[config.mk]
export PLATFORM = ihp-sg13g2
export DESIGN_NAME = instr_fetch_ctrl
export DESIGN_NICKNAME = d
export VERILOG_FILES = /design/src/rtl/fetch_pkg.sv /design/src/rtl/fetch_fifo.sv /design/src/rtl/instr_fetch_ctrl.sv
export SDC_FILE = /design/constraint.sdc
export NUM_CORES = 1
export LEC_CHECK = 0
export BUFFER_PORTS_ARGS = -buffer_cell sg13g2_buf_2
export CAP_MARGIN = 25
export CORE_MARGIN = 20
export CORE_UTILIZATION = 31
export DETAILED_ROUTE_END_ITERATION = 6
export GPL_ROUTABILITY_DRIVEN = 0
export SLEW_MARGIN = 5
export SYNTH_ARGS = -nofsm -noshare
export SYNTH_HDL_FRONTEND = slang
export SYNTH_SLANG_ARGS = --single-unit
[constraint.sdc]
create_clock -name clk -period 2.17 [get_ports clk]
set_input_delay 0.217 -clock clk [delete_from_list [all_inputs] [get_ports clk]]
set_output_delay 0.217 -clock clk [all_outputs]
set_load 0.05 [all_outputs]
[src/rtl/fetch_pkg.sv]
// fetch_pkg: shared types and widths for the instruction fetch controller.
//   ADDR_W        - PC / ROM address width
//   INSTR_W       - instruction width
//   fetch_state_t - fetch sequencer states
//   fetch_entry_t - one prefetch FIFO entry: instruction plus the PC it came from
package fetch_pkg;

    localparam int ADDR_W  = 15;
    localparam int INSTR_W = 20;

    typedef enum logic [1:0] {
        IDLE   = 2'd0,
        FETCH  = 2'd1,
        DRAIN  = 2'd2,
        HALTED = 2'd3
    } fetch_state_t;

    typedef struct packed {
        logic [INSTR_W-1:0] instr;
        logic [ADDR_W-1:0]  pc;
    } fetch_entry_t;

endpackage

[src/rtl/fetch_fifo.sv]
// fetch_fifo: DEPTH-entry circular prefetch buffer.
//   clk, reset - clock, asynchronous active-low reset
//   push, din  - write din at the tail (ignored when full unless popping)
//   pop        - drop the head (ignored when empty)
//   flush      - discard all entries; overrides push and pop
//   dout       - head entry, all zeros when empty
//   full/empty - occupancy flags
// The pointers carry one extra wrap bit so full and empty are told apart
// without a separate counter.
module fetch_fifo
    import fetch_pkg::*;
#(
    parameter int DEPTH = 2
) (
    input  logic         clk,
    input  logic         reset,
    input  logic         push,
    input  logic         pop,
    input  logic         flush,
    input  fetch_entry_t din,
    output fetch_entry_t dout,
    output logic         full,
    output logic         empty
);

    localparam int PTR_W = (DEPTH > 1) ? $clog2(DEPTH) : 1;
    localparam logic [PTR_W:0] PTR_ONE = {{PTR_W{1'b0}}, 1'b1};

    logic [PTR_W:0] wr_q, wr_d;
    logic [PTR_W:0] rd_q, rd_d;
    fetch_entry_t   mem_q [DEPTH];
    logic           wr_en;
    logic           rd_en;

    assign empty = (wr_q == rd_q);
    assign full  = (wr_q[PTR_W] != rd_q[PTR_W]) &&
                   (wr_q[PTR_W-1:0] == rd_q[PTR_W-1:0]);

    // A push into a full buffer is only taken together with a pop; the slot
    // written is the one being vacated, and the head is read combinationally
    // before the edge, so the popped value is never corrupted.
    assign wr_en = push && !flush && (!full || pop);
    assign rd_en = pop && !flush && !empty;

    always_comb begin
        wr_d = wr_q;
        rd_d = rd_q;
        if (flush) begin
            wr_d = '0;
            rd_d = '0;
        end else begin
            if (wr_en) wr_d = wr_q + PTR_ONE;
            if (rd_en) rd_d = rd_q + PTR_ONE;
        end
    end

    always_ff @(posedge clk or negedge reset) begin
        if (!reset) begin
            wr_q <= '0;
            rd_q <= '0;
        end else begin
            wr_q <= wr_d;
            rd_q <= rd_d;
        end
    end

    always_ff @(posedge clk or negedge reset) begin
        if (!reset) begin
            for (int i = 0; i < DEPTH; i++) mem_q[i] <= '0;
        end else if (wr_en) begin
            mem_q[wr_q[PTR_W-1:0]] <= din;
        end
    end

    assign dout = empty ? '0 : mem_q[rd_q[PTR_W-1:0]];

endmodule

[src/rtl/instr_fetch_ctrl.sv]
// instr_fetch_ctrl: owns the PC, drives the instruction ROM address and
// queues each ROM word into a prefetch FIFO handed to decode.
//   clk, reset         - clock, asynchronous active-low reset
//   imem_addr          - ROM address (the current PC)
//   imem_rd            - ROM data, combinational from imem_addr
//   id_valid/id_ready  - decode handshake: the head transfers on a cycle
//                        where both are high; while id_valid is high and
//                        id_ready low, id_instr/id_pc hold steady
//   id_instr, id_pc    - FIFO head instruction and its PC (zero when empty)
//   redirect_valid/pc  - taken branch: flush the FIFO and load a new PC
//   halt_req           - level request to stop fetching and drain
//   halted             - fetch parked with an empty FIFO
//   dbg_state          - current sequencer state
module instr_fetch_ctrl
    import fetch_pkg::*;
#(
    parameter int                DEPTH  = 2,
    parameter logic [ADDR_W-1:0] RST_PC = '0
) (
    input  logic               clk,
    input  logic               reset,
    output logic [ADDR_W-1:0]  imem_addr,
    input  logic [INSTR_W-1:0] imem_rd,
    output logic               id_valid,
    output logic [INSTR_W-1:0] id_instr,
    output logic [ADDR_W-1:0]  id_pc,
    input  logic               id_ready,
    input  logic               redirect_valid,
    input  logic [ADDR_W-1:0]  redirect_pc,
    input  logic               halt_req,
    output logic               halted,
    output fetch_state_t       dbg_state
);

    fetch_state_t      state_q, state_d;
    logic [ADDR_W-1:0] pc_q, pc_d;

    logic         fifo_full;
    logic         fifo_empty;
    logic         push;
    logic         pop;
    logic         redir_act;
    fetch_entry_t head;
    fetch_entry_t wr_entry;

    // Redirect wins over everything outside IDLE and suppresses both the
    // pop and the push of that cycle.
    assign redir_act = redirect_valid && (state_q != IDLE);
    assign pop       = !fifo_empty && id_ready && !redir_act;
    assign push      = (state_q == FETCH) && (!fifo_full || pop) && !redir_act;

    assign wr_entry.instr = imem_rd;
    assign wr_entry.pc    = pc_q;

    fetch_fifo #(
        .DEPTH (DEPTH)
    ) u_fifo (
        .clk   (clk),
        .reset (reset),
        .push  (push),
        .pop   (pop),
        .flush (redir_act),
        .din   (wr_entry),
        .dout  (head),
        .full  (fifo_full),
        .empty (fifo_empty)
    );

    always_comb begin
        state_d = state_q;
        pc_d    = pc_q;
        if (redir_act) begin
            pc_d = redirect_pc;
        end else if (push) begin
            pc_d = pc_q + ADDR_W'(1);
        end
        case (state_q)
            IDLE: state_d = FETCH;
            FETCH: begin
                if (redir_act)     state_d = halt_req ? HALTED : FETCH;
                else if (halt_req) state_d = DRAIN;
            end
            DRAIN: begin
                if (redir_act)       state_d = halt_req ? HALTED : FETCH;
                else if (fifo_empty) state_d = HALTED;
            end
            HALTED: begin
                if (redir_act) state_d = halt_req ? HALTED : FETCH;
            end
            default: state_d = IDLE;
        endcase
    end

    always_ff @(posedge clk or negedge reset) begin
        if (!reset) begin
            state_q <= IDLE;
            pc_q    <= RST_PC;
        end else begin
            state_q <= state_d;
            pc_q    <= pc_d;
        end
    end

    assign imem_addr = pc_q;
    assign id_valid  = !fifo_empty;
    assign id_instr  = head.instr;
    assign id_pc     = head.pc;
    assign halted    = (state_q == HALTED);
    assign dbg_state = state_q;

endmodule
[ihp-sg13g2_excerpts/config.mk]
# From ihp-sg13g2/config.mk (excerpt)
# A value set with ?= is a default, which the design's own settings replace.
export DONT_USE_CELLS += \
sg13g2_lgcp_1 \
sg13g2_sighold \
sg13g2_slgcp_1 \
sg13g2_dfrbp_2
export IO_PLACER_V ?= Metal2
export IO_PLACER_H ?= Metal3
export MIN_ROUTING_LAYER    ?= Metal2
export MAX_ROUTING_LAYER    ?= Metal5
[ihp-sg13g2_excerpts/tech.lef]
# From ihp-sg13g2/lef/sg13g2_tech.lef (excerpt)
LAYER Metal2
  TYPE ROUTING ;
  DIRECTION VERTICAL ;
  PITCH 0.48 ;
  WIDTH 0.20 ;
END Metal2
LAYER Metal3
  TYPE ROUTING ;
  DIRECTION HORIZONTAL ;
  PITCH 0.42 ;
  WIDTH 0.20 ;
END Metal3
LAYER Metal4
  TYPE ROUTING ;
  DIRECTION VERTICAL ;
  PITCH 0.48 ;
  WIDTH 0.20 ;
END Metal4
LAYER Metal5
  TYPE ROUTING ;
  DIRECTION HORIZONTAL ;
  PITCH 0.42 ;
  WIDTH 0.20 ;
END Metal5
# From ihp-sg13g2/lef/sg13g2_stdcell.lef (excerpt)
SITE CoreSite
  CLASS CORE ;
  SIZE 0.48 BY 3.78 ;
END CoreSite
[ihp-sg13g2_excerpts/setRC.tcl]
# From ihp-sg13g2/setRC.tcl (excerpt)
# kohm/um and pF/um, for estimates until the routed wires are extracted.
set_layer_rc -layer Metal2 -resistance 2.53519E-03 -capacitance 1.69121E-04
set_layer_rc -layer Metal3 -resistance 1.54329E-03 -capacitance 1.82832E-04
set_layer_rc -layer Metal4 -resistance 6.31424E-04 -capacitance 1.66454E-04
set_layer_rc -layer Metal5 -resistance 6.84051E-04 -capacitance 8.57431E-05
set_wire_rc -signal -resistance 2.07259E-03 -capacitance 1.73072E-04
set_wire_rc -clock -resistance 2.48603E-03 -capacitance 1.44812E-04
[ihp-sg13g2_excerpts/cells.lib]
/* An excerpt, not the whole library; the values are those that the flow read. Cells: for some kinds
   of gate, the type with the most total area after synthesis of run 1. It also covers part of the
   worst setup path after layout of run 1. Delay tables are given for some arcs of that path, cut to
   the rows and columns near its slews and loads. Further tables are examples, with their first few
   index points only. Everything else is left out. */
/* ihp-sg13g2/lib/sg13g2_stdcell_typ_1p20V_25C.lib */
library (sg13g2_stdcell_typ_1p20V_25C) {
  delay_model : table_lookup;
  capacitive_load_unit (1,pf);
  leakage_power_unit : "1pW";
  time_unit : "1ns";
  voltage_unit : "1V";
  nom_temperature : 25;
  nom_voltage : 1.2;
  operating_conditions (sg13g2_stdcell_typ_1p20V_25C) {
    process : 1;
    temperature : 25;
    voltage : 1.2;
  }
  lu_table_template (TIMING_DELAY_7x7ds1) {
    variable_1 : input_net_transition;
    variable_2 : total_output_net_capacitance;
  }
  power_lut_template (passive_POWER_7x1ds1) {
    variable_1 : input_transition_time;
  }
  cell (sg13g2_a21oi_1) {
    area : 9.072;
    cell_leakage_power : 114.477;
    pin (Y) {
      direction : "output";
      function : "!((A1*A2)+B1)";
      timing () {
        related_pin : "A1";
        timing_sense : negative_unate;
        timing_type : combinational;
        cell_fall (TIMING_DELAY_7x7ds1) {
          index_1 ("0.0966, 0.174");
          index_2 ("0.001, 0.0234, 0.039");
          values ( \
            "0.0686326, 0.176287, 0.240891", \
            "0.0868663, 0.213236, 0.281434" \
          );
        }
      }
    }
    pin (A1) {
      direction : "input";
      capacitance : 0.00301392;
    }
    pin (A2) {
      direction : "input";
      capacitance : 0.00304949;
    }
    pin (B1) {
      direction : "input";
      capacitance : 0.00287829;
    }
  }
  cell (sg13g2_buf_1) {
    area : 7.2576;
    pin (X) {
      direction : "output";
      function : "A";
      timing () {
        related_pin : "A";
        timing_sense : positive_unate;
        timing_type : combinational;
        cell_rise (TIMING_DELAY_7x7ds1) {
          index_1 ("0.0186, 0.0966, 0.174, 0.3294");
          index_2 ("0.0234, 0.039, 0.0648");
          values ( \
            "0.115315, 0.158891, 0.230819", \
            "0.149228, 0.192875, 0.26469", \
            "0.170779, 0.214343, 0.286279", \
            "0.202704, 0.246186, 0.317797" \
          );
        }
      }
    }
    pin (A) {
      direction : "input";
      capacitance : 0.00226339;
    }
  }
  cell (sg13g2_buf_2) {
    area : 9.072;
    pin (X) {
      direction : "output";
      function : "A";
      timing () {
        related_pin : "A";
        timing_sense : positive_unate;
        timing_type : combinational;
        cell_rise (TIMING_DELAY_7x7ds1) {
          index_1 ("0.0186, 0.0966");
          index_2 ("0.001, 0.0468, 0.078");
          values ( \
            "0.0560683, 0.126202, 0.169967", \
            "0.0935084, 0.164723, 0.20844" \
          );
        }
      }
    }
    pin (A) {
      direction : "input";
      capacitance : 0.00261926;
    }
  }
  cell (sg13g2_dfrbpq_1) {
    area : 48.9888;
    cell_leakage_power : 510.516;
    pin (Q) {
      direction : "output";
      function : "IQ";
      timing () {
        related_pin : "CLK";
        timing_sense : non_unate;
        timing_type : rising_edge;
        cell_rise (TIMING_DELAY_7x7ds1) {
          index_1 ("0.0186, 0.0966");
          index_2 ("0.001, 0.0234, 0.039");
          values ( \
            "0.156312, 0.221556, 0.264872", \
            "0.193883, 0.259702, 0.303134" \
          );
        }
      }
    }
    pin (CLK) {
      direction : "input";
      capacitance : 0.00276968;
      internal_power () {
        rise_power (passive_POWER_7x1ds1) {
          index_1 ("0.0186, 0.0966");
          values ( \
            "0.0110468, 0.0106605" \
          );
        }
      }
    }
    pin (D) {
      direction : "input";
      capacitance : 0.00141962;
    }
    pin (RESET_B) {
      direction : "input";
      capacitance : 0.00508666;
    }
    ff (IQ,IQN) {
      clear : "RESET_B'";
      clocked_on : "CLK";
      next_state : "D";
    }
  }
  cell (sg13g2_mux2_1) {
    area : 18.144;
    cell_leakage_power : 246.339;
    pin (X) {
      direction : "output";
      function : "(!S*A0)+(S*A1)";
    }
    pin (A0) {
      direction : "input";
      capacitance : 0.00278055;
    }
    pin (A1) {
      direction : "input";
      capacitance : 0.00288461;
    }
    pin (S) {
      direction : "input";
      capacitance : 0.00505031;
    }
  }
  cell (sg13g2_nor2_1) {
    area : 7.2576;
    pin (Y) {
      direction : "output";
      function : "!(A+B)";
      timing () {
        related_pin : "B";
        timing_sense : negative_unate;
        timing_type : combinational;
        cell_rise (TIMING_DELAY_7x7ds1) {
          index_1 ("0.0186, 0.0966");
          index_2 ("0.001, 0.0234");
          values ( \
            "0.0354437, 0.167884", \
            "0.0583183, 0.203188" \
          );
        }
      }
    }
    pin (A) {
      direction : "input";
      capacitance : 0.00304068;
    }
    pin (B) {
      direction : "input";
      capacitance : 0.00291906;
    }
  }
}
== Use of the excerpt's cells after synthesis of run 1 ==
Cells by type
  dfrbpq_1: number 91, area 4458.0 um^2
  mux2_1: number 70, area 1270.1 um^2
  a21oi_1: number 53, area 480.8 um^2
  nor2_1: number 52, area 377.4 um^2
  buf_1: number 15, area 108.9 um^2
  buf_2: number 2, area 18.1 um^2
  types not in the excerpt (22): number 108, area 1400.7 um^2
  all cells: number 391, area 8114.0 um^2

== Cell delays on the worst setup path of the routed design of run 1 ==
Extracted parasitics: loads include the wires, and delays are computed at the effective capacitance, not at the whole load.
Launch
  kind: register -> output
  launch clock arrival: 0.2843 ns
Arc by arc
  dfrbpq_1: timing arc CLK to Q, edges rise to rise, input wire delay 0.0000 ns, input slew 0.0277 ns, fanout 5, load capacitance 0.0260 pF, cell delay 0.2332 ns
  buf_1: timing arc A to X, edges rise to rise, input wire delay 0.0000 ns, input slew 0.1114 ns, fanout 8, load capacitance 0.0444 pF, cell delay 0.2112 ns
  buf_1: timing arc A to X, edges rise to rise, input wire delay 0.0014 ns, input slew 0.1857 ns, fanout 8, load capacitance 0.0356 pF, cell delay 0.2069 ns
  buf_1: timing arc A to X, edges rise to rise, input wire delay 0.0007 ns, input slew 0.1512 ns, fanout 6, load capacitance 0.0239 pF, cell delay 0.1657 ns
  buf_1: timing arc A to X, edges rise to rise, input wire delay 0.0004 ns, input slew 0.1042 ns, fanout 8, load capacitance 0.0330 pF, cell delay 0.1780 ns
  a21oi_1: timing arc A1 to Y, edges rise to fall, input wire delay 0.0003 ns, input slew 0.1405 ns, fanout 1, load capacitance 0.0042 pF, cell delay 0.0956 ns
  nor2_1: timing arc B to Y, edges fall to rise, input wire delay 0.0000 ns, input slew 0.0641 ns, fanout 1, load capacitance 0.0043 pF, cell delay 0.0695 ns
  buf_2: timing arc A to X, edges rise to rise, input wire delay 0.0000 ns, input slew 0.0607 ns, fanout 1, load capacitance 0.0546 pF, cell delay 0.1574 ns
End of the path
  arrival: 1.6054 ns
  data required time: 1.9530 ns
  setup slack: 0.3476 ns

==> results.cfg, run 1 <==
[placement]
postPlaceCellArea_sq_um = 8890
io_buffers = 93
post-dp-hpwl_mm = 12.3
pre_cts_slack_ps = 567

[worst_setup_path]
r2r_slack_ps = 570
r2r_start = dbg_state[0]$_DFFE_PN0P_
cpPeakStageDelay_ps = 230
r2r_cells = 6
worstSetupStartpoint = u_fifo.rd_q[0]$_DFFE_PN0P_
critPathRequiredTime_ps = 1950
crit_path_start_kind = flop
cp_slowest_cell = dfrbpq_1
arrival_ps = 1610
crit_top_cell = buf_1
crit_type = flop to primary output
cp-end-kind = primary output
worst-path-max-fanout = 8
rr_endpoint = u_fifo.mem_q[2]$_DFFE_PN0P_
path_cells = buf_1, buf_1, buf_1, buf_1, a21oi_1, nor2_1, buf_2
critical_path.endpoint = id_instr[3]

[global_route]
antenna_found_initial = 0
grt_first_pass_wirelength_mm = 23.9
grt_pass1_vias = 3490
grt-ovfl-total = 0
grtUsageTotal_pct = 5.06
grt_max_degree = 17

[drt]
via_per_inst = 5.97
vias = 3157
drtIter0Drc = 79
wl_mm = 15.3
first_pass_iters = 4
drc = 0
antenna_left = 0
wl_per_cell_microns = 28.9

[timing]
drv_fanout = 1
finalCriticalPeriod_ps = 1820
max_freq_ghz = 0.549
setup_viol = 0
hold_violations = 0
timing.final.ws_setup_ps = 348
worst_slew_pin_slew_ps = 497
maxSlewHeadroom_pct = 80.2
period_share_pct = 84.0
hold_ws_ps = 99.8
rsz0062_at_grt = false
fin_skew_ps = 15.5
drv_slew = 0
tns_ps = 0

[power_and_ir_drop]
ir_drop_v = 0.00551
leakage_nw = 1060
finalPower_mw = 6.97
power.density_nw_per_um2 = 721

[worst_hold_path]
hold_depth = 2
hold_path_class = primary input to flop

[clock_network]
cts_setup_buffers = 0
hold_buffers = 0
clk_pin_slew_ps = 30
cts.sinks = 91
h-tree-depth = 4
cts_root_buffer = buf_8
cts_tree = done
cts_buffers = 17
cts_resized = 0
clk_latency_ps = 300
cts_buffer_depth = 2

[cells_and_area]
multi_input_area_sq_um = 3160
syn2layout_area_growth_pct = 19.1
final_layout_size_suffix_gt1_share_pct = 22.9
seq_area_sq_um = 4460
final_area_sq_um = 9660
nFillCells = 1586
diodes = 0
nNetsFinal = 566

[floorplan]
die_h_microns = 202
io_pins = 94
placeableCoreArea_sq_um = 25600
num_rows = 42
tap_cells = 0
fp.dieW_microns = 202
initial_utilization_pct = 31.7
die-area_sq_um = 40700

[synth]
ys_seq_area_share_pct = 54.9
avgSynthCellArea_sq_um = 20.8
syn_nets = 431
postSynthCellCount = 391
synth.distinct_cells = 28
syn-cell-area_sq_um = 8110
synth-seq-cells = 91
ys_warn_count = 1

[run]
maxCapViolCount = 0

[outcome]
outcome = finished, violations left
violations = max-fanout violations
## layout make-up
cell class / instances / share of cell area, %
Inverter: 2 / 0.131
Clock buffer: 17 / 7.75
Clock inverter: 5 / 0.282
Sequential cell: 91 / 46.1
Timing Repair Buffer: 143 / 13.0
Multi-Input combinational cell: 271 / 32.7
## layout by cell type (no fill, tap or decap)
| cell type | count |
|---|---|
| buf_2 | 95 |
| dfrbpq_1 | 91 |
| mux2_1 | 70 |
| a21oi_1 | 53 |
| nor2_1 | 52 |
| buf_1 | 44 |
| nor2b_1 | 36 |
| xor2_1 | 16 |
| buf_16 | 16 |
| and2_1 | 10 |
| nand4_1 | 9 |
| nand3_1 | 7 |
| xnor2_1 | 6 |
| inv_1 | 6 |
| buf_8 | 3 |
| nand2_1 | 2 |
| buf_4 | 2 |
| inv_2 | 1 |
| nand3b_1 | 1 |
| nand2b_1 | 1 |
| nand2_2 | 1 |
| nor2_2 | 1 |
| or2_1 | 1 |
| o21ai_1 | 1 |
| nor3_2 | 1 |
| and3_2 | 1 |
| and4_1 | 1 |
| and3_1 | 1 |
## cell families (layout without fill, tap and decap cells)
logic type,count (synthesis),after routing,synth area share [%]
AOI/OAI and AO/OA,54,54,6.04
buffers and inverters,29,167,6.13
and+or+nand+nor,125,125,13.3
xor gates and xnor gates,22,22,3.94
muxes,70,70,15.7
DFF,91,91,54.9
## worst max-delay path, delay by kind of cell, from the launching register on
kind,cells,cell delay (ps)
compound gates,1,100
buf+inv,5,930
flops,1,230
simple gates,1,70
## Yosys cell counts
cell | n | share of area [%]
or2_1 | 1 | 0.11
nor2_1 | 52 | 4.7
xor2_1 | 16 | 2.9
nand3_1 | 7 | 0.78
and3_2 | 1 | 0.16
and4_1 | 1 | 0.18
xnor2_1 | 6 | 1.1
nand4_1 | 9 | 1.2
mux2_1 | 70 | 16
and3_1 | 1 | 0.16
dfrbpq_1 | 91 | 55
buf_2 | 2 | 0.22
nor2b_1 | 36 | 4.0
inv_2 | 1 | 0.089
nand3b_1 | 1 | 0.16
o21ai_1 | 1 | 0.11
nor2_2 | 1 | 0.13
a21oi_1 | 53 | 5.9
and2_1 | 10 | 1.1
buf_1 | 15 | 1.3
buf_4 | 1 | 0.18
nor3_2 | 1 | 0.20
nand2b_1 | 1 | 0.11
nand2_2 | 1 | 0.13
buf_16 | 6 | 3.4
nand2_1 | 2 | 0.18
buf_8 | 3 | 0.87
inv_1 | 1 | 0.067
## power breakdown
group	switching [mW]	total [mW]	internal, mW
clock	0.507	1.62	1.11
combinational	1.22	2.02	0.799
sequential	0.239	3.34	3.10
## through the flow
stage | util, % | std cells
2_1_floorplan | - | 391
3_3_place_gp | 34.7 | 507
3_5_place_dp | 34.7 | 507
4_1_cts | 37.7 | 529
5_1_grt | 37.7 | 529
6_report | 37.7 | 529
## layer usage
metal	track usage, %	routed length, microns	vias to the layer above
Metal3	8.69	7290	22
Metal4	0	94	0
Metal2	11.9	7890	1455
Metal1	-	-	1680
Metal5	0	0	-
## worst min path at each step
stage | from | end | slack, ps
after floorplan | redirect_valid | dbg_state[1]$_DFFE_PN0P_ | 290
after global placement | u_fifo.mem_q[47]$_DFFE_PN0P_ | u_fifo.mem_q[47]$_DFFE_PN0P_ | 310
after detailed placement | u_fifo.mem_q[42]$_DFFE_PN0P_ | u_fifo.mem_q[42]$_DFFE_PN0P_ | 310
after CTS | redirect_valid | dbg_state[1]$_DFFE_PN0P_ | 90
after global routing | imem_rd[18] | u_fifo.mem_q[33]$_DFFE_PN0P_ | 70
final | redirect_valid | dbg_state[1]$_DFFE_PN0P_ | 100
## sequential cells by signal (all words and copies together), names as in the netlist
signal / flops
u_fifo.mem_q: 70
imem_addr: 15
u_fifo.wr_q: 2
u_fifo.rd_q: 2
dbg_state: 2
Power figures use the tool's default switching activity.
==> run 2, diff against run 1 <==
Settings changed: ABC_AREA set to 1.
Clock period 2.17 ns to 1.5 ns, I/O delays scaled along.
==> results.cfg, run 2 <==
[floorplan]
tap_cells = 0
die_h_microns = 200
io_pins = 94
initial_utilization_pct = 32.0
fp.dieW_microns = 200
num_rows = 41
placeableCoreArea_sq_um = 24600
die-area_sq_um = 39800

[synth]
synth.distinct_cells = 22
yosysMostFrequentCell = nand2_1
yosysTopAreaCellShare_pct = 56.5
syn-cell-area_sq_um = 7890
synth_top_cell_by_area = dfrbpq_1
ys_warn_count = 1
avgSynthCellArea_sq_um = 15.2
synth_common_cells = nand2_1, dfrbpq_1, a21oi_1, nor2_1, o21ai_1
synth-seq-cells = 91
synthTopCellsByArea = dfrbpq_1, nand2_1, a21oi_1, o21ai_1, nor2_1
syn_nets = 559
synth_flop_cell = dfrbpq_1
postSynthCellCount = 519
ys_seq_area_share_pct = 56.5

[cells_and_area]
nNetsFinal = 730
diodes = 0
final_cell_mix = nand2_1, buf_2, dfrbpq_1
largest_reg_flops = 70
final_layout_size_suffix_gt1_share_pct = 21.1
syn2layout_area_growth_pct = 27.9
regMostFlops = u_fifo.mem_q
fin_util_pct = 41.0
final_area_sq_um = 10100
final_common_cell = nand2_1

[global_route]
grtUsageTotal_pct = 6.19
grt_max_degree = 17
antenna_found_initial = 0
grt-ovfl-total = 0
grt_pass1_vias = 4081
grt_first_pass_wirelength_mm = 27.5

[worst_hold_path]
hold_path_class = primary input to flop
hold_start = redirect_pc[11]

[timing]
hold_ws_ps = 28.3
max_freq_ghz = 0.697
rsz0062_at_grt = true
maxSlewHeadroom_pct = 91.1
setup_viol = 0
drv_fanout = 1
timing.final.ws_setup_ps = 65.0
period_share_pct = 95.7
hold_violations = 0
tns_ps = 0
worst_slew_pin_slew_ps = 224
finalCriticalPeriod_ps = 1440
fin_skew_ps = 21.0
drv_slew = 0

[power_and_ir_drop]
power.density_nw_per_um2 = 1230
p_sw_mw = 4.50
power_frac_clock_pct = 18.9
pwr-share-comb_pct = 38.4
power.internal_mw = 7.91
switching_share_pct = 36.3
ir_drop_v = 0.00854
p_seq_share_pct = 42.6
leakage_nw = 967

[drt]
wl_per_cell_microns = 26.3
vias = 4018
antenna_left = 0
via_per_inst = 5.80
wl_mm = 18.3
drtIter0Drc = 187
first_pass_iters = 4
drc = 0

[worst_setup_path]
cp-end-kind = flop
worst-path-max-fanout = 4
r2r_start = imem_addr[0]$_DFFE_PN0P_
critPathRequiredTime_ps = 1680
crit_path_start_kind = flop
cp_slowest_cell = dfrbpq_2
crit_type = flop to flop
worstSetupStartpoint = imem_addr[0]$_DFFE_PN0P_
path_cells = nand2_2, nor3_2, nand4_1, nor3_2, nand3_1, nor3_2, nand2_2, nand2_2, nand3_1, nand2_1, nand2_1
arrival_ps = 1610
cpPeakStageDelay_ps = 200

[clock_network]
cts_buffers = 17
cts_tree = done
cts_buffer_depth = 2
clk_latency_ps = 300
h-tree-depth = 4
cts_root_buffer = buf_8
clk_pin_slew_ps = 30
cts.sinks = 91

[outcome]
outcome = finished, violations left
violations = max-fanout violations

[placement]
io_buffers = 93
postPlaceCellArea_sq_um = 9110
pre_cts_slack_ps = 101
post-dp-hpwl_mm = 14.5

[run]
maxCapViolCount = 0
run 2: cells by family (layout without fill, tap and decap cells):
family,after synthesis,after routing,synth area share (%)
buf+inv,79,253,6.42
simple gates,202,202,19.5
compound gates,145,145,17.2
flops,91,91,56.5
xor+xnor,2,2,0.368
run 2: power by group through the flow:
stage	Sequential (mW)	Combinational, mW	Clock (mW)
3_3_place_gp	5.27	4.59	0
6_report	5.29	4.77	2.35
2_1_floorplan	5.53	2.75	0
3_5_place_dp	5.31	4.67	0
5_1_grt	5.37	5.21	2.50
4_1_cts	5.28	4.73	2.40
run 2: metal layers:
| layer | wire (microns) | part of all wire (%) | up-vias | global-route usage (%) |
|---|---|---|---|---|
| Metal5 | 0 | 0 | - | 0 |
| Metal4 | 472 | 2.6 | 0 | 0 |
| Metal3 | 8080 | 44 | 79 | 9.91 |
| Metal2 | 9700 | 53 | 1831 | 15.4 |
| Metal1 | - | - | 2108 | - |
run 2: worst max-delay path, delay by kind of cell, from the launching register on:
kind / cells / cell delay [ps]
DFF: 1 / 200
and+or+nand+nor: 11 / 1120
run 2: through the flow:
stage                     cells  total power, mW
after global routing        693             13.1
after floorplan             519             8.28
after CTS                   682             12.4
after global placement      660             9.86
final                       693             12.4
after detailed placement    660             9.98
run 2: cell type report:
cell class | instances | area, sq um
flip-flops and latches | 91 | 4470
multi-input cells | 349 | 2940
clock buffers | 17 | 749
inverters | 49 | 281
repair buffers | 182 | 1630
clock inverters | 5 | 27.2
fillers | 1539 | 14500
run 2: path summary, 6_finish.rpt:
| check | end | slack, ps | cells past startpoint |
|---|---|---|---|
| worst max-delay path | imem_addr[14]$_DFFE_PN0P_ | 60 | 11 |
| worst min-delay path | imem_addr[11]$_DFFE_PN0P_ | 30 | 3 |
| worst max register to register | imem_addr[14]$_DFFE_PN0P_ | 60 | 11 |
| worst min register to register | u_fifo.mem_q[38]$_DFFE_PN0P_ | 290 | 2 |
| max in group asynchronous | u_fifo.mem_q[9]$_DFFE_PN0P_ | 920 | 3 |
| min in group asynchronous | imem_addr[10]$_DFFE_PN0P_ | 90 | 1 |
run 2: repair_timing:
item | CTS | global route
gates cloned | 0 | 0
setup endpoints to repair | 28 | 19
pin swaps | 0 | 4
resized for setup | 6 | 19
hold buffers | 0 | 4
setup buffers | 0 | 7
endpoints found under the hold margin | 0 | 4
==> run 3, diff against run 2 <==
Settings changed: CELL_PAD_IN_SITES_DETAIL_PLACEMENT set to 0, CELL_PAD_IN_SITES_GLOBAL_PLACEMENT set to 1, PLACE_DENSITY_LB_ADDON set to 0.1.
==> results.cfg, run 3 (synthesized netlist as in run 2, its figures left out) <==
[outcome]
outcome = finished, violations left
violations = max-fanout violations

[floorplan]
placeableCoreArea_sq_um = 24600
tap_cells = 0
die_h_microns = 200
num_rows = 41
io_pins = 94
fp.dieW_microns = 200
die-area_sq_um = 39800
initial_utilization_pct = 32.0

[global_route]
grt_max_degree = 17
grt_pass1_vias = 4167
antenna_found_initial = 0
grt_first_pass_wirelength_mm = 28.0
grtUsageTotal_pct = 6.30
grt-ovfl-total = 0

[power_and_ir_drop]
leakage_nw = 954
power.density_nw_per_um2 = 1240
ir_drop_v = 0.0179

[placement]
io_buffers = 93
postPlaceCellArea_sq_um = 9070
post-dp-hpwl_mm = 14.4

[timing]
maxSlewHeadroom_pct = 89.5
max_freq_ghz = 0.686
drv_slew = 0
period_share_pct = 97.1
worst_slew_pin_slew_ps = 265
hold_violations = 0
setup_viol = 0
rsz0062_at_grt = true
tns_ps = 0
fin_skew_ps = 4.23
drv_fanout = 1
finalCriticalPeriod_ps = 1460

[cells_and_area]
final_common_cell = nand2_1
nNetsFinal = 724
final_area_sq_um = 10000
largest_reg_flops = 70
final_layout_size_suffix_gt1_share_pct = 22.7
final_cell_mix = nand2_1, buf_2, dfrbpq_1
nFillCells = 1615
seq_area_sq_um = 4470
multi_input_area_sq_um = 2950
regMostFlops = u_fifo.mem_q
diodes = 0
syn2layout_area_growth_pct = 27.3

[worst_setup_path]
critPathRequiredTime_ps = 1680
rr_endpoint = imem_addr[14]$_DFFE_PN0P_
cp-end-kind = flop
cpPeakStageDelay_ps = 190
r2r_cells = 12
arrival_ps = 1640
path_cells = nand2_2, nor3_2, nand4_1, nor3_2, nand3_1, buf_1, nor3_2, nand2_2, nand2_2, nand3_1, nand2_1, nand2_1
critPathTopFamily = simple AND/OR/NAND/NOR gates
crit_type = flop to flop
crit_path_start_kind = flop
r2r_slack_ps = 40
worst-path-max-fanout = 4
path_buf_inv = 1
cp_slowest_cell = dfrbpq_2
r2r_start = imem_addr[1]$_DFFE_PN0P_

[clock_network]
cts.sinks = 91
clk_pin_slew_ps = 30
cts_root_buffer = buf_8
cts_tree = done
h-tree-depth = 4
cts_buffers = 17
clk_latency_ps = 290
cts_buffer_depth = 2

[drt]
via_per_inst = 5.69
drc = 0
first_pass_iters = 4
drtIter0Drc = 126
vias = 3906
wl_mm = 18.3
antenna_left = 0
wl_per_cell_microns = 26.7

[run]
maxCapViolCount = 0

[worst_hold_path]
hold_start = redirect_pc[0]
hold-path-endpoint = imem_addr[0]$_DFFE_PN0P_
hold_path_class = primary input to flop
hold_depth = 3
run 3: final cells by class:
type / count / share of cell area, %
clock inverter: 5 / 0.271
clock buffer: 17 / 7.46
multi-input combinational: 349 / 29.4
sequential: 91 / 44.5
inverter: 49 / 2.86
timing repair buffer: 176 / 15.6
run 3: worst register-to-register path, stage by stage (launching register included):
cell	delay [ps]
dfrbpq_2	190
nand2_2	70
nor3_2	90
nand4_1	160
nor3_2	130
nand3_1	190
buf_1	120
nor3_2	110
nand2_2	80
nand2_2	30
nand3_1	70
nand2_1	50
nand2_1	40
run 3: per-layer routing:
layer / routed length, microns / track usage, %
Metal2: 9710 / 14.8
Metal3: 8430 / 10.8
Metal4: 194 / 0
Metal5: 0 / 0
run 3: per-stage QoR:
step / setup WS (ps) / hold slack (ps) / instances / util [%] / power [mW]
CTS: 31.9 / 17.2 / 677 / 40.1 / 12.4
global route: -71.7 / 18.4 / 687 / 40.8 / 13.1
finish: 43.0 / 31.2 / 687 / 40.8 / 12.4
detailed placement: 97.0 / 280 / 655 / 36.8 / 9.95
global placement: 131 / 277 / 655 / 36.8 / 9.93
floorplan: 5.37 / 247 / 519 / - / 8.28
run 3: power breakdown:
part / switching [mW] / total, mW / internal (mW)
Combinational: 3.31 / 4.78 / 1.47
Clock: 0.750 / 2.36 / 1.60
Sequential: 0.419 / 5.27 / 4.85
run 3: worst max path at each step:
stage / startpoint / to / cells after the start
6_report: imem_addr[1]$_DFFE_PN0P_ / imem_addr[14]$_DFFE_PN0P_ / 12
5_1_grt: imem_addr[1]$_DFFE_PN0P_ / imem_addr[13]$_DFFE_PN0P_ / 11
4_1_cts: u_fifo.rd_q[0]$_DFFE_PN0P_ / id_pc[9] / 7
3_5_place_dp: imem_addr[1]$_DFFE_PN0P_ / imem_addr[14]$_DFFE_PN0P_ / 11
3_3_place_gp: u_fifo.rd_q[0]$_DFFE_PN0P_ / id_pc[9] / 7
2_1_floorplan: imem_addr[1]$_DFFE_PN0P_ / imem_addr[14]$_DFFE_PN0P_ / 11
run 3: timing repair:
item	in CTS	in global routing
hold buffers	0	0
gates resized for setup	9	26
setup buffers	0	10
pin swaps	0	2
endpoints found under the setup margin	31	38
